**src/rtl/eth_parse_ctrl.sv**
```systemverilog
`default_nettype none
// ============================================================================
//  Module      : eth_parse_ctrl
//  Description : Frame-level sequencer for the Ethernet parser front end.
//                Gates AXI-Stream ready, pulses frame_start / parse_start,
//                holds the stream while the header parser runs, flags runt
//                frames and parser timeouts, and keeps saturating frame
//                statistics. Never touches tdata.
//  Revision    : 1.0 - initial release
// ============================================================================
module eth_parse_ctrl #(
    parameter int DATA_WIDTH    = 64,
    parameter int HDR_BYTES     = 18,
    parameter int PARSE_TIMEOUT = 255
) (
    input  logic        clk,
    input  logic        rst_n,
    input  logic        s_axis_tvalid,
    input  logic        s_axis_tlast,
    output logic        s_axis_tready,
    output logic        beat_accept,
    output logic        frame_start,
    input  logic        header_valid,
    output logic        parse_start,
    input  logic        parse_done,
    output logic        runt_err,
    output logic        timeout_err,
    output logic [15:0] frame_cnt,
    output logic [15:0] runt_cnt,
    output logic        busy
);

    // ------------------------------------------------------------------------
    // Derived constants
    // ------------------------------------------------------------------------
    localparam int BYTES_PER_BEAT = DATA_WIDTH / 8;
    localparam int HDR_BEATS      = (HDR_BYTES + BYTES_PER_BEAT - 1) / BYTES_PER_BEAT;

    localparam logic [4:0]  c_HDR_BEATS = 5'(HDR_BEATS);
    // Timeout fires on the PARSE_TIMEOUT-th cycle after parse_start; the
    // counter starts at zero on the first cycle with started set.
    localparam logic [15:0] c_TO_LAST   = 16'(PARSE_TIMEOUT - 1);
    localparam logic [15:0] c_CNT_MAX   = 16'hFFFF;

    // ------------------------------------------------------------------------
    // State encoding
    // ------------------------------------------------------------------------
    localparam logic [1:0] c_ST_ARM     = 2'd0;
    localparam logic [1:0] c_ST_CAPTURE = 2'd1;
    localparam logic [1:0] c_ST_PARSE   = 2'd2;
    localparam logic [1:0] c_ST_DRAIN   = 2'd3;

    // ------------------------------------------------------------------------
    // Registers and combinational nets
    // ------------------------------------------------------------------------
    logic [1:0]  r_state;
    logic [1:0]  w_state_nxt;
    logic [4:0]  r_beat_cnt;
    logic        r_last_seen;
    logic        r_started;
    logic [15:0] r_to_cnt;
    logic        r_runt_err;
    logic        r_timeout_err;
    logic [15:0] r_frame_cnt;
    logic [15:0] r_runt_cnt;

    logic        w_tready;
    logic        w_beat_accept;
    logic        w_parse_start;
    logic [4:0]  w_beat_next;
    logic        w_hdr_complete;
    logic        w_done;
    logic        w_timeout;
    logic        w_runt;
    logic        w_frame_done;
    logic        w_timeout_hit;

    // ------------------------------------------------------------------------
    // State-decoded handshake and pulse outputs
    // ------------------------------------------------------------------------
    assign w_tready       = (r_state == c_ST_CAPTURE) || (r_state == c_ST_DRAIN);
    assign w_beat_accept  = s_axis_tvalid && w_tready;
    assign w_parse_start  = (r_state == c_ST_PARSE) && header_valid && !r_started;

    assign w_beat_next    = r_beat_cnt + 5'd1;
    assign w_hdr_complete = (w_beat_next == c_HDR_BEATS);

    // parse_done only counts once the parser has actually been kicked; a
    // done in the parse_start cycle itself is therefore ignored.
    assign w_done         = r_started && parse_done;
    assign w_timeout      = r_started && (r_to_cnt == c_TO_LAST);

    assign s_axis_tready  = w_tready;
    assign beat_accept    = w_beat_accept;
    assign frame_start    = (r_state == c_ST_ARM);
    assign busy           = (r_state != c_ST_ARM);
    assign parse_start    = w_parse_start;
    assign runt_err       = r_runt_err;
    assign timeout_err    = r_timeout_err;
    assign frame_cnt      = r_frame_cnt;
    assign runt_cnt       = r_runt_cnt;

    // Next-state and per-frame event decode.
    always_comb begin
        w_state_nxt   = r_state;
        w_runt        = 1'b0;
        w_frame_done  = 1'b0;
        w_timeout_hit = 1'b0;
        case (r_state)
            c_ST_ARM: begin
                // One cycle so the capture register can clear before beat 1.
                w_state_nxt = c_ST_CAPTURE;
            end
            c_ST_CAPTURE: begin
                if (w_beat_accept) begin
                    if (s_axis_tlast && (w_beat_next < c_HDR_BEATS)) begin
                        w_runt      = 1'b1;
                        w_state_nxt = c_ST_ARM;
                    end else if (w_hdr_complete) begin
                        w_state_nxt = c_ST_PARSE;
                    end
                end
            end
            c_ST_PARSE: begin
                // A done arriving in the timeout cycle wins over the timeout.
                if (w_done || w_timeout) begin
                    w_timeout_hit = !w_done;
                    if (r_last_seen) begin
                        w_frame_done = 1'b1;
                        w_state_nxt  = c_ST_ARM;
                    end else begin
                        w_state_nxt  = c_ST_DRAIN;
                    end
                end
            end
            c_ST_DRAIN: begin
                if (w_beat_accept && s_axis_tlast) begin
                    w_frame_done = 1'b1;
                    w_state_nxt  = c_ST_ARM;
                end
            end
            default: begin
                w_state_nxt = c_ST_ARM;
            end
        endcase
    end

    // State register.
    always_ff @(posedge clk or negedge rst_n) begin
        if (!rst_n) begin
            r_state <= c_ST_ARM;
        end else begin
            r_state <= w_state_nxt;
        end
    end

    // Header beat counter and tlast capture on the header-completing beat.
    always_ff @(posedge clk or negedge rst_n) begin
        if (!rst_n) begin
            r_beat_cnt  <= 5'd0;
            r_last_seen <= 1'b0;
        end else if (r_state == c_ST_ARM) begin
            r_beat_cnt  <= 5'd0;
            r_last_seen <= 1'b0;
        end else if ((r_state == c_ST_CAPTURE) && w_beat_accept) begin
            r_beat_cnt <= w_beat_next;
            if (w_hdr_complete) begin
                r_last_seen <= s_axis_tlast;
            end
        end
    end

    // Parser handshake tracking and timeout counter; the counter only runs
    // after parse_start, so a header that never arrives never times out.
    always_ff @(posedge clk or negedge rst_n) begin
        if (!rst_n) begin
            r_started <= 1'b0;
            r_to_cnt  <= 16'd0;
        end else if (r_state == c_ST_ARM) begin
            r_started <= 1'b0;
            r_to_cnt  <= 16'd0;
        end else if (r_state == c_ST_PARSE) begin
            if (w_parse_start) begin
                r_started <= 1'b1;
            end
            if (r_started) begin
                r_to_cnt <= r_to_cnt + 16'd1;
            end
        end
    end

    // Registered one-cycle error pulses.
    always_ff @(posedge clk or negedge rst_n) begin
        if (!rst_n) begin
            r_runt_err    <= 1'b0;
            r_timeout_err <= 1'b0;
        end else begin
            r_runt_err    <= w_runt;
            r_timeout_err <= w_timeout_hit;
        end
    end

    // Saturating frame statistics; counters hold at all-ones.
    always_ff @(posedge clk or negedge rst_n) begin
        if (!rst_n) begin
            r_frame_cnt <= 16'd0;
            r_runt_cnt  <= 16'd0;
        end else begin
            if (w_frame_done && (r_frame_cnt != c_CNT_MAX)) begin
                r_frame_cnt <= r_frame_cnt + 16'd1;
            end
            if (w_runt && (r_runt_cnt != c_CNT_MAX)) begin
                r_runt_cnt <= r_runt_cnt + 16'd1;
            end
        end
    end

endmodule
`default_nettype wire
```
**config.mk**
```make
export PLATFORM = asap7
export DESIGN_NAME = eth_parse_ctrl
export DESIGN_NICKNAME = d
export VERILOG_FILES = /design/src/rtl/eth_parse_ctrl.sv
export SDC_FILE = /design/constraint.sdc
export NUM_CORES = 1
export LEC_CHECK = 0
export BUFFER_PORTS_ARGS = -buffer_cell BUFx2_ASAP7_75t_R
export CORE_MARGIN = 1
export CORE_UTILIZATION = 44
export CORNER = WC
export CTS_CLUSTER_SIZE = 28
export DETAILED_ROUTE_END_ITERATION = 10
export PLACE_DENSITY = 0.65
export SYNTH_ARGS = -nofsm -noshare
export SYNTH_HDL_FRONTEND = slang
export SYNTH_SLANG_ARGS = --single-unit
```
**constraint.sdc**
```tcl
# times in ps, capacitances in fF
create_clock -name clk -period 430 [get_ports clk]
set_input_delay 0 -clock clk [delete_from_list [all_inputs] [get_ports clk]]
set_output_delay 0 -clock clk [all_outputs]
set_load 1 [all_outputs]
```
==> Word level (Yosys, flattened, before mapping) <==
Cells that the tools add are included.
{ "totals": {"out_inout_bits": 39, "reg_bits": 59, "latchBits": 0, "rom_bits": 0, "inputBits": 6, "mem_bits_rw": 0, "mem_count": 0} }
{ "classes": {"n_mux": 27, "magnitude_cmp": 1, "reduce_logical": 25, "bitwise_logic": 0, "multipliers": 0, "eq_ne": 11, "n_shift": 0, "div": 0, "add_sub_neg": 4} }
{ "op_table": {"columns": ["operator", "n"], "rows": [
  ["$add 16x1->16 const B", 3],
  ["$mux 16", 3],
  ["$ne 16x16->1 const B", 2],
  ["$eq 16x8->1 const B", 1],
  ["$mux 1", 14],
  ["$mux 2", 6],
  ["$reduce_bool 2->1", 6],
  ["$logic_and 1x1->1", 10],
  ["$mux 5", 2],
  ["$pmux 2 s4", 1],
  ["$reduce_and 2->1", 3],
  ["$add 5x1->5 const B", 1],
  ["$eq 5x2->1 const B", 1],
  ["$lt 5x2->1 const B", 1],
  ["$eq 2x2->1 const B", 2],
  ["$ne 2x1->1 const B", 2],
  ["$reduce_and 4->1", 1],
  ["$ne 3x2->1 const B", 1],
  ["$eq 2x1->1 const B", 1],
  ["$logic_not 1->1", 2],
  ["$logic_not 2->1", 1],
  ["$logic_or 1x1->1", 2],
  ["$ne 2x2->1 const B", 1],
  ["$pmux 1 s2", 1]
]} }

==> Longest topological paths before layout <==
Gate-level depths: netlist of run 1.
{ "logic_depth": {"ltp_word": 7, "depth_mapped": 8, "mapped_depth_nobuf": 6} }

==> Worst setup path after synthesis of run 1 <==
Ideal clock, no wire load.
{ "synth_timing": {"path_kind": "register to register", "start": "register r_to_cnt[0]", "end": "register r_to_cnt[11]", "period_less_slack_ps": 494.4, "arrival_ps": 460.4, "path_slack_ps": -64.4, "path_stages_with_launch": 7, "path_buffers": 0, "cell_sequence": "DFFASRHQNx1 > OR4x1 > OR3x1 > OR4x1 > OR2x2 > XOR2x2 > AND2x2"} }
{ "synth_via": {"elab_chain_cells": 4} }
{ "synth_rtl": {"columns": ["item", "line_no", "source"], "rows": [
  ["start, declared", "61", "logic [15:0] r_to_cnt;"],
  ["start signal, assigned", "187", "r_to_cnt <= r_to_cnt + 16'd1;"],
  ["$add 16x1->16", "187", null],
  ["$mux 16", "186", "if (r_started) begin"],
  ["$mux 16", "182", "end else if (r_state == c_ST_PARSE) begin"],
  ["$mux 16", "179", "end else if (r_state == c_ST_ARM) begin"]
]} }
Every way passes these cells. The select of a mux whose other input is x is not followed.
A chain may end at the register's enable or synchronous reset.

==> Worst setup path after layout of run 1 <==
{ "layout_timing": {"start": "register r_runt_cnt[4], in the netlist runt_cnt[4]", "end": "register r_runt_cnt[13], in the netlist runt_cnt[13]"} }
{ "layout_via": {"elab_chain_cells": 2} }
{ "layout_rtl": {"columns": ["item", "line_no", "source"], "rows": [
  ["start, declared", "65", "logic [15:0] r_runt_cnt;"],
  ["start signal, assigned", "213", "r_runt_cnt <= r_runt_cnt + 16'd1;"],
  ["branches (longest 2 deep; another with $add 16x1->16)", null, null]
]} }
Several ways; the timed one is not identified.

==> impl_metrics.tcl, run 1 <==
set metrics [dict create \
    ant_nets 0 \
    synthSimpleGateAreaFrac 0.2656 \
    crit_slowest_cell "DFFASRHQNx1" \
    tns_ps -349.4 \
    cts_buffers 9 \
    yosysTopAreaCell "DFFASRHQNx1" \
    final-setup-viol-count 29 \
    ys_ff_latch 59 \
    crit_required_ps 494 \
    async_reset_ff_frac 1.000 \
    synthFlopType "DFFASRHQNx1" \
    power_frac_clock 0.188 \
    synth-compound-area-share 0.08189 \
    post_route_cells_drive_above_1_share 0.4235 \
    port_buffers 44 \
    ir_worst_vdd_mv 3.516 \
    grt_max_degree 37 \
    drtIter0Drc 74 \
    htreeDepth 3 \
    finalWeightedCongestion 0.5285 \
    tritoncts "built" \
    finalNonFillerCells 610 \
    initial_core_util 0.4501 \
    path_cells "OR5x1 -> OR5x1 -> OA211x2 -> NAND2x2 -> OR5x1 -> XNOR2x1" \
    grt_pass1_wl_mm 1.517 \
    combPwrFrac 0.480 \
    dpl_worst_slack_ps -29.68 \
    antenna_cells 0 \
    synth_comb_area_leader "simple AND/OR/NAND/NOR gates" \
    fmax_mhz 2197 \
    final_core_util 0.6355 \
    fin_worst_skew_ps 10.21 \
    synth_cells 310 \
    synthXorXnorAreaFrac 0.09216 \
    timing.slew.headroom 0.2252 \
    slowest_delay_ps 98 \
    io_pins 45 \
    fp.dieW_um 12.16 \
    clkSinkCount 59 \
    synth_common_cells "DFFASRHQNx1, INVx1, AND3x1, NAND2x1, OR3x1" \
    clk_latency_ps 93 \
    p_sw_mw 0.1831 \
    syn2layout_area_growth_pct 41.20 \
    dpl.hpwl_um 658.3 \
    rows 37 \
    p_seq_frac 0.332 \
    drc 0 \
    hold_violations 0 \
    via_per_inst 5.830 \
    cp_top_family "simple AND/OR/NAND/NOR gates" \
    status "finished with violations" \
    clockRootBuffer "BUFx2" \
    p_sw_frac 0.3629 \
    p_leak_nw 731.2 \
    fp.coreArea_um2 100.9 \
    synth-seq-area-share 0.4926 \
    yosysMostFrequentCell "DFFASRHQNx1" \
    critPathKind "reg -> reg" \
    post_synth_fa_ha_maj_area_fraction 0 \
    grt_util_all_layers 0.07876 \
    hp-class "in -> reg" \
    powerDensity_nw_per_um2 7869 \
    crit_buf_inv 0 \
    die_area_um2 147.8 \
    yosys_warnings 1 \
    startpoint_type "flip-flop" \
    critPathArrivalTime_ps 519 \
    wl_per_cell_um 1.492 \
    place_inst 561 \
    crit_path_end_kind "flip-flop" \
    rsz0062_at_grt "true" \
    wl_um 910 \
    setup_slack_ps -25.20 \
    worstPathMaxFanout 5 \
    fin_crit_ps 455.2 \
    internal-power_mw 0.3207 \
    synthDistinctLibCells 30 \
    max_cap_viol_count 0 \
    report.final.slew_viol_count 0 \
    first_pass_iters 2 \
    max_slew.worst_pin.slew_ps 247.9 \
    clockBufferDepth 2 \
    num_vias 3556 \
    die_y_um 12.16 \
    grt_pass1_vias 3398 \
    worst_path_most_repeated_cell "OR5x1" \
    violations "setup timing" \
    grt_overflow_total 0 \
    period_share 1.059 \
    clk_pin_slew_ps 41 \
    netlist_area_um2 45.40 \
    layout.nets 538 \
    syn_area_per_cell_um2 0.1465 \
    synth_area_leaders "DFFASRHQNx1, INVx1, AND3x1" \
    synth_top_area_frac 0.4926 \
]
[path summary, 6_finish.rpt]
check	end	cells past startpoint	slack, ps	start
max in group asynchronous	r_to_cnt[12]$_DFFE_PN0P_	8	242	rst_n
hold reg to reg	runt_cnt[15]$_DFFE_PN0P_	1	88	runt_cnt[15]$_DFFE_PN0P_
setup / recovery	runt_cnt[13]$_DFFE_PN0P_	6	-25	runt_cnt[4]$_DFFE_PN0P_
setup reg to reg	runt_cnt[13]$_DFFE_PN0P_	6	-25	runt_cnt[4]$_DFFE_PN0P_
hold / removal	timeout_err$_DFF_PN0_	6	17	parse_done
min in group asynchronous	runt_cnt[10]$_DFFE_PN0P_	7	30	rst_n
[cells by family after synthesis]
kind of cell	count (synthesis)
other	1
DFF	59
AOI/OAI and AO/OA	35
buffers and inverters	62
xor gates and xnor gates	25
and+or+nand+nor	128
[power groups by stage]
stage               sequential, mW  combinational [mW]  clock, mW
global route                 0.170               0.255      0.101
floorplan                    0.178               0.137          0
CTS                          0.168               0.234     0.0959
global placement             0.171               0.226          0
finish                       0.168               0.242     0.0950
detailed placement           0.171               0.228          0
[area by class of cell]
| class | count | area [um2] |
|---|---|---|
| sequential | 59 | 22.37 |
| timing repair buffer | 161 | 12.28 |
| multi-input combinational | 189 | 20.73 |
| tap | 74 | 2.158 |
| tie | 59 | 2.581 |
| inverter | 53 | 2.333 |
| clock buffer | 15 | 1.662 |
| fill | 578 | 36.77 |
[worst register-to-register path, stage by stage, from the launching register on]
cell	delay [ps]
DFFASRHQNx1	98
OR5x1	81
OR5x1	75
OA211x2	70
NAND2x2	29
OR5x1	42
XNOR2x1	34
[layout by cell type, fill, tap and decap left out, drive strengths merged, types with 3 or more instances in the layout]
| cell type | count |
|---|---|
| OAI21 | 11 |
| XNOR2 | 23 |
| TIEHI | 59 |
| OR2 | 6 |
| OR4 | 10 |
| NOR2 | 12 |
| OR3 | 17 |
| AND2 | 13 |
| AND4 | 13 |
| INV | 53 |
| NAND2 | 21 |
| DFFASRHQN | 59 |
| OA21 | 6 |
| AO21 | 11 |
| AND3 | 25 |
| AO32 | 3 |
| AOI21 | 3 |
| OR5 | 7 |
| BUF | 176 |
[per-stage QoR]
stage | area, um2 | total power [mW] | hold slack (ps)
after global placement | 59.12 | 0.3968 | 43.35
after global routing | 64.11 | 0.5266 | 6.835
final | 64.11 | 0.5045 | 16.54
after detailed placement | 59.12 | 0.3987 | 43.76
after CTS | 63.09 | 0.4980 | 2.068
after floorplan | 48.36 | 0.3150 | -28.25
[per-layer routing]
metal | wire, um | share of wire | GRT usage
M7 | 0 | 0 | 0
M6 | 0 | 0 | 0
M4 | 74 | 0.081 | 0.02069
M2 | 343 | 0.38 | 0.1746
M5 | 27 | 0.030 | 0.02696
M3 | 465 | 0.51 | 0.1634
[registers in the layout (all words and copies together), names as in the netlist]
name,cells
r_last_seen,1
r_state,2
runt_err,1
frame_cnt,16
r_to_cnt,16
r_started,1
r_beat_cnt,5
timeout_err,1
runt_cnt,16
[repair_timing]
item / in CTS / in global routing
gates cloned: 1 / 0
setup buffers: 7 / 8
hold buffers: 15 / 3
setup endpoints to repair: 34 / 38
pin swaps: 27 / 20
endpoints found under the hold margin: 49 / 9
(Power assumes the default switching activity.)
==> inputs of run 2 (changes only) <==
--- a/config.mk
+++ b/config.mk
@@ -11,6 +11,7 @@
 export CORNER = WC
 export CTS_CLUSTER_SIZE = 28
 export DETAILED_ROUTE_END_ITERATION = 10
+export GPL_TIMING_DRIVEN = 0
 export PLACE_DENSITY = 0.65
 export SYNTH_ARGS = -nofsm -noshare
 export SYNTH_HDL_FRONTEND = slang
==> run 2 against run 1 <==
Effect of this change: final cell count shrank 4.8%; largest cell class unchanged; worst setup slack got worse by 18 ps; flip-flop and latch count unchanged; the run still ends with setup timing unresolved; via count fell by 1.3%.
==> impl_metrics.tcl, run 2 (synthesis gave the netlist of run 1 again) <==
set metrics [dict create \
    status "finished with violations" \
    violations "setup timing" \
    num_vias 3510 \
    crit_path_end_kind "flip-flop" \
    fmax_mhz 2113 \
    wl_per_cell_um 1.580 \
    tritoncts "built" \
    layout.nets 510 \
    rows 37 \
    clockRootBuffer "BUFx2" \
    dpl.hpwl_um 614.3 \
    die_area_um2 147.8 \
    clkSinkCount 59 \
    place_inst 488 \
    route.m4.wl_um 67 \
    final_common_cell "BUFx2" \
    fin_hold_ws_ps 10.52 \
    tns_ps -797.9 \
    report.final.slew_viol_count 0 \
    grt_pass1_vias 3343 \
    drc 0 \
    cts_buffers 9 \
    worstPathMaxFanout 3 \
    fp.coreArea_um2 100.9 \
    wl_m3_um 481 \
    powerDensity_nw_per_um2 7830 \
    clockBufferDepth 2 \
    p_leak_nw 738.3 \
    htreeDepth 3 \
    io_pins 45 \
    fin_worst_skew_ps 9.887 \
    ir_worst_vdd_mv 3.766 \
    antenna_cells 0 \
    startpoint_type "flip-flop" \
    period_share 1.101 \
    grt_overflow_total 0 \
    hp-class "in -> reg" \
    final_core_util 0.6271 \
    fin_crit_ps 473.3 \
    fp.dieW_um 12.16 \
    port_buffers 44 \
    critPathKind "reg -> reg" \
    max_cap_viol_count 0 \
    grt_util_all_layers 0.07710 \
    fillers 581 \
    setup_slack_ps -43.29 \
    crit_required_ps 496 \
    layout_common_cells "BUFx2, DFFASRHQNx1, TIEHIx1, INVx1, AND3x1" \
    syn2layout_area_growth_pct 39.34 \
    via_per_inst 6.041 \
    max_slew.worst_pin.slew_ps 124.9 \
    wl_um 918 \
    critPathArrivalTime_ps 540 \
    m2Wirelength_um 342 \
    die_y_um 12.16 \
    post_route_cells_drive_above_1_share 0.4004 \
    grt_pass1_wl_mm 1.500 \
    clk_pin_slew_ps 47 \
    finalWeightedCongestion 0.5192 \
    initial_core_util 0.4501 \
    grt_max_degree 31 \
    rsz0062_at_grt "true" \
    timing.slew.headroom 0.6097 \
    first_pass_iters 3 \
    ant_nets 0 \
    finalNonFillerCells 581 \
    clk_latency_ps 93 \
    hold_violations 0 \
    final-setup-viol-count 36 \
    drtIter0Drc 62 \
    dpl_worst_slack_ps -89.84 \
]
-- run 2: cell count changes in the layout (fill, tap and decap cells not counted), sizes merged --
cell,previous run,this run
BUF,176,147
AO21,11,10
INV,53,54
-- run 2: path summary, 6_finish.rpt --
kind	end	depth (start not counted)	slack [ps]	startpoint
min	r_started$_DFFE_PN0P_	5	11	header_valid
max	r_to_cnt[15]$_DFFE_PN0P_	7	-43	r_to_cnt[2]$_DFFE_PN0P_
max reg2reg	r_to_cnt[15]$_DFFE_PN0P_	7	-43	r_to_cnt[2]$_DFFE_PN0P_
max in group asynchronous	r_to_cnt[1]$_DFFE_PN0P_	8	315	rst_n
min in group asynchronous	r_last_seen$_DFFE_PN0P_	7	25	rst_n
min reg2reg	frame_cnt[7]$_DFFE_PN0P_	1	89	frame_cnt[7]$_DFFE_PN0P_
-- run 2: timing repair --
action / CTS / global route
endpoints found under the setup margin: 41 / 40
gates cloned: 2 / 0
pin swaps: 37 / 16
setup buffers: 53 / 12
hold buffers: 12 / 2
hold endpoints to repair: 66 / 2
resized for setup: 28 / 18
-- run 2: metal layers --
metal,track usage,part of all wire,vias up
M6,0,0,0
M5,0.02724,0.028,0
M3,0.1653,0.52,178
M7,0,0,-
M1,-,-,1334
M2,0.1648,0.37,1964
M4,0.01908,0.073,34
-- run 2: where the power goes --
part	switching, mW	leakage (nW)	internal, mW	total, mW
Clock	0.0441	23.7	0.0430	0.0871
Sequential	0.0261	136	0.147	0.174
Combinational	0.114	579	0.120	0.235
Total	0.185	738	0.310	0.495
-- run 2: area by class of cell --
cell class                 count  area [um2]  area share
tap                           74       2.158     0.03411
clock inverter                 1     0.07290    0.001152
tie                           59       2.581     0.04079
inverter                      53       2.377     0.03757
multi-input combinational    188       20.81      0.3289
buffer                         8      0.8894     0.01406
sequential                    59       22.37      0.3535
clock buffer                  13       1.385     0.02189
timing repair buffer         126       10.63      0.1680
-- run 2: worst max-delay path, cell delays in order (launching register included) --
cell and delay (ps):
DFFASRHQNx1 113, OR4x1 74, BUFx3 36, OR4x1 59, OR3x1 49, OR2x2 41, XOR2x2 48, AND2x2 28
-- run 2: stage by stage --
step / power (mW) / area (um2)
2_1_floorplan: 0.3150 / 48.36
3_3_place_gp: 0.3632 / 53.73
3_5_place_dp: 0.3679 / 54.38
4_1_cts: 0.4877 / 61.73
5_1_grt: 0.5158 / 63.26
6_report: 0.4953 / 63.26
==> inputs of run 3 (changes only) <==
--- a/config.mk
+++ b/config.mk
@@ -6,6 +6,7 @@
 export NUM_CORES = 1
 export LEC_CHECK = 0
 export BUFFER_PORTS_ARGS = -buffer_cell BUFx2_ASAP7_75t_R
+export CORE_ASPECT_RATIO = 2
 export CORE_MARGIN = 1
 export CORE_UTILIZATION = 44
 export CORNER = WC
==> run 3 against run 2 <==
Effect of this change: the flow still finishes with violations (setup timing); worst setup slack better by 1.5 ps; critical path depth unchanged; clock skew down 3.9 ps; largest cell class unchanged; largest power group unchanged.
==> impl_metrics.tcl, run 3 (synthesis gave the netlist of run 1 again) <==
set metrics [dict create \
    powerDensity_nw_per_um2 7912 \
    rsz0062_at_grt "true" \
    grt_pass1_wl_mm 1.513 \
    fin_crit_ps 471.8 \
    r2r_start "runt_cnt[0]$_DFFE_PN0P_" \
    p_leak_nw 728.3 \
    ir_worst_vdd_mv 2.100 \
    final_common_cell "BUFx2" \
    rows 52 \
    die_area_um2 150.3 \
    status "finished with violations" \
    via_per_inst 5.686 \
    setup_slack_ps -41.79 \
    io_pins 45 \
    grt_overflow_total 0 \
    violations "setup timing" \
    reg2regPathDepth 7 \
    final_core_util 0.6355 \
    critPathKind "reg -> reg" \
    post_route_cells_drive_above_1_share 0.3936 \
    cts_buffers 9 \
    startpoint_type "flip-flop" \
    place_inst 518 \
    final_area_um2 63.60 \
    crit_path_end_kind "flip-flop" \
    report.final.slew_viol_count 0 \
    drtIter0Drc 14 \
    grt_pass1_vias 3387 \
    grt_max_degree 25 \
    max_slew.worst_pin.slew_ps 105.8 \
    clk_latency_ps 89 \
    dpl.hpwl_um 646 \
    ant_nets 0 \
    finalWeightedCongestion 0.5461 \
    finalNonFillerCells 602 \
    timing.slew.headroom 0.6693 \
    initial_core_util 0.4537 \
    fmax_mhz 2120 \
    grt_util_all_layers 0.07789 \
    max_cap_viol_count 0 \
    rrSetupSlack_ps -42 \
    wl_um 905 \
    clockBufferDepth 2 \
    antenna_cells 0 \
    clk_pin_slew_ps 30 \
    post_dp_cell_area_um2 55.26 \
    clkSinkCount 59 \
    htreeDepth 3 \
    period_share 1.097 \
    wl_per_cell_um 1.503 \
    fin_worst_skew_ps 5.987 \
    port_buffers 44 \
    worstPathMaxFanout 4 \
    clockRootBuffer "BUFx4" \
    syn2layout_area_growth_pct 40.08 \
    layout_common_cells "BUFx2, DFFASRHQNx1, TIEHIx1, INVx1, AND3x1" \
    fp.dieW_um 9.182 \
    layout.nets 499 \
    power_mw 0.5032 \
    r2r_end "runt_cnt[8]$_DFFE_PN0P_" \
    fp.coreArea_um2 100.1 \
    drc 0 \
    tritoncts "built" \
    crit_required_ps 487 \
    first_pass_iters 3 \
    die_y_um 16.36 \
    hold_violations 0 \
    final-setup-viol-count 36 \
    num_vias 3423 \
    tns_ps -920.2 \
    hp-class "in -> async" \
    critPathArrivalTime_ps 529 \
]
[run 3: cell count changes in the layout (fill, tap and decap cells not counted), moves of 2 or more]
cell	change
INVx1	-2
INVx2	+2
BUFx2	-15
BUFx6f	-2
BUFx4	+9
[run 3: through the flow]
step | worst slack (ps) | hold slack [ps]
6_report | -41.79 | 3.968
5_1_grt | -54.61 | 0.7121
4_1_cts | -48.32 | 2.608
3_5_place_dp | -90.53 | 6.645
3_3_place_gp | -88.97 | 41.46
2_1_floorplan | -59.51 | -28.25
[run 3: worst max path at each step]
| stage | from | end | slack (ps) |
|---|---|---|---|
| after floorplan | r_to_cnt[0]$_DFFE_PN0P_ | r_to_cnt[11]$_DFFE_PN0P_ | -60 |
| after global placement | r_to_cnt[0]$_DFFE_PN0P_ | r_to_cnt[11]$_DFFE_PN0P_ | -89 |
| after detailed placement | r_to_cnt[0]$_DFFE_PN0P_ | r_to_cnt[11]$_DFFE_PN0P_ | -91 |
| after CTS | runt_cnt[0]$_DFFE_PN0P_ | runt_cnt[4]$_DFFE_PN0P_ | -48 |
| after global routing | r_to_cnt[2]$_DFFE_PN0P_ | frame_cnt[10]$_DFFE_PN0P_ | -55 |
| final | runt_cnt[0]$_DFFE_PN0P_ | runt_cnt[8]$_DFFE_PN0P_ | -42 |
[run 3: report_power, final]
part           switching, mW  internal [mW]
Sequential            0.0273          0.148
Clock                 0.0440         0.0619
Combinational          0.111          0.110
Total                  0.182          0.320
[run 3: critical path, cell delays in order, from the launching register on]
cell	delay [ps]
DFFASRHQNx1	96
OR5x1	82
OR5x1	82
OA211x2	65
BUFx6f	35
AND2x4	31
AND3x1	30
XNOR2x1	18
[run 3: cell type report]
| cell class | instances | area [um2] |
|---|---|---|
| fillers | 568 | 36.48 |
| flip-flops and latches | 59 | 22.37 |
| multi-input cells | 188 | 20.75 |
| repair buffers | 115 | 9.798 |
| well taps | 104 | 3.033 |
| tie cells | 59 | 2.581 |
| inverters | 53 | 2.406 |
| clock buffers | 16 | 1.895 |
| plain buffers | 8 | 0.7727 |
[run 3: what timing repair did]
| item | CTS | global route |
|---|---|---|
| setup buffers | 43 | 15 |
| endpoints found under the hold margin | 41 | 0 |
| pin swaps | 30 | 28 |
| gates resized for setup | 29 | 14 |
| setup endpoints to repair | 38 | 42 |
| hold buffers | 11 | 0 |
| gates cloned | 1 | 0 |
[run 3: per-layer routing]
metal,share of wire,wire length (um),GRT usage
M5,0.031,28,0.02683
M7,0,0,0
M3,0.58,525,0.1842
M6,0,0,0
M2,0.33,295,0.1367
M4,0.061,55,0.02831
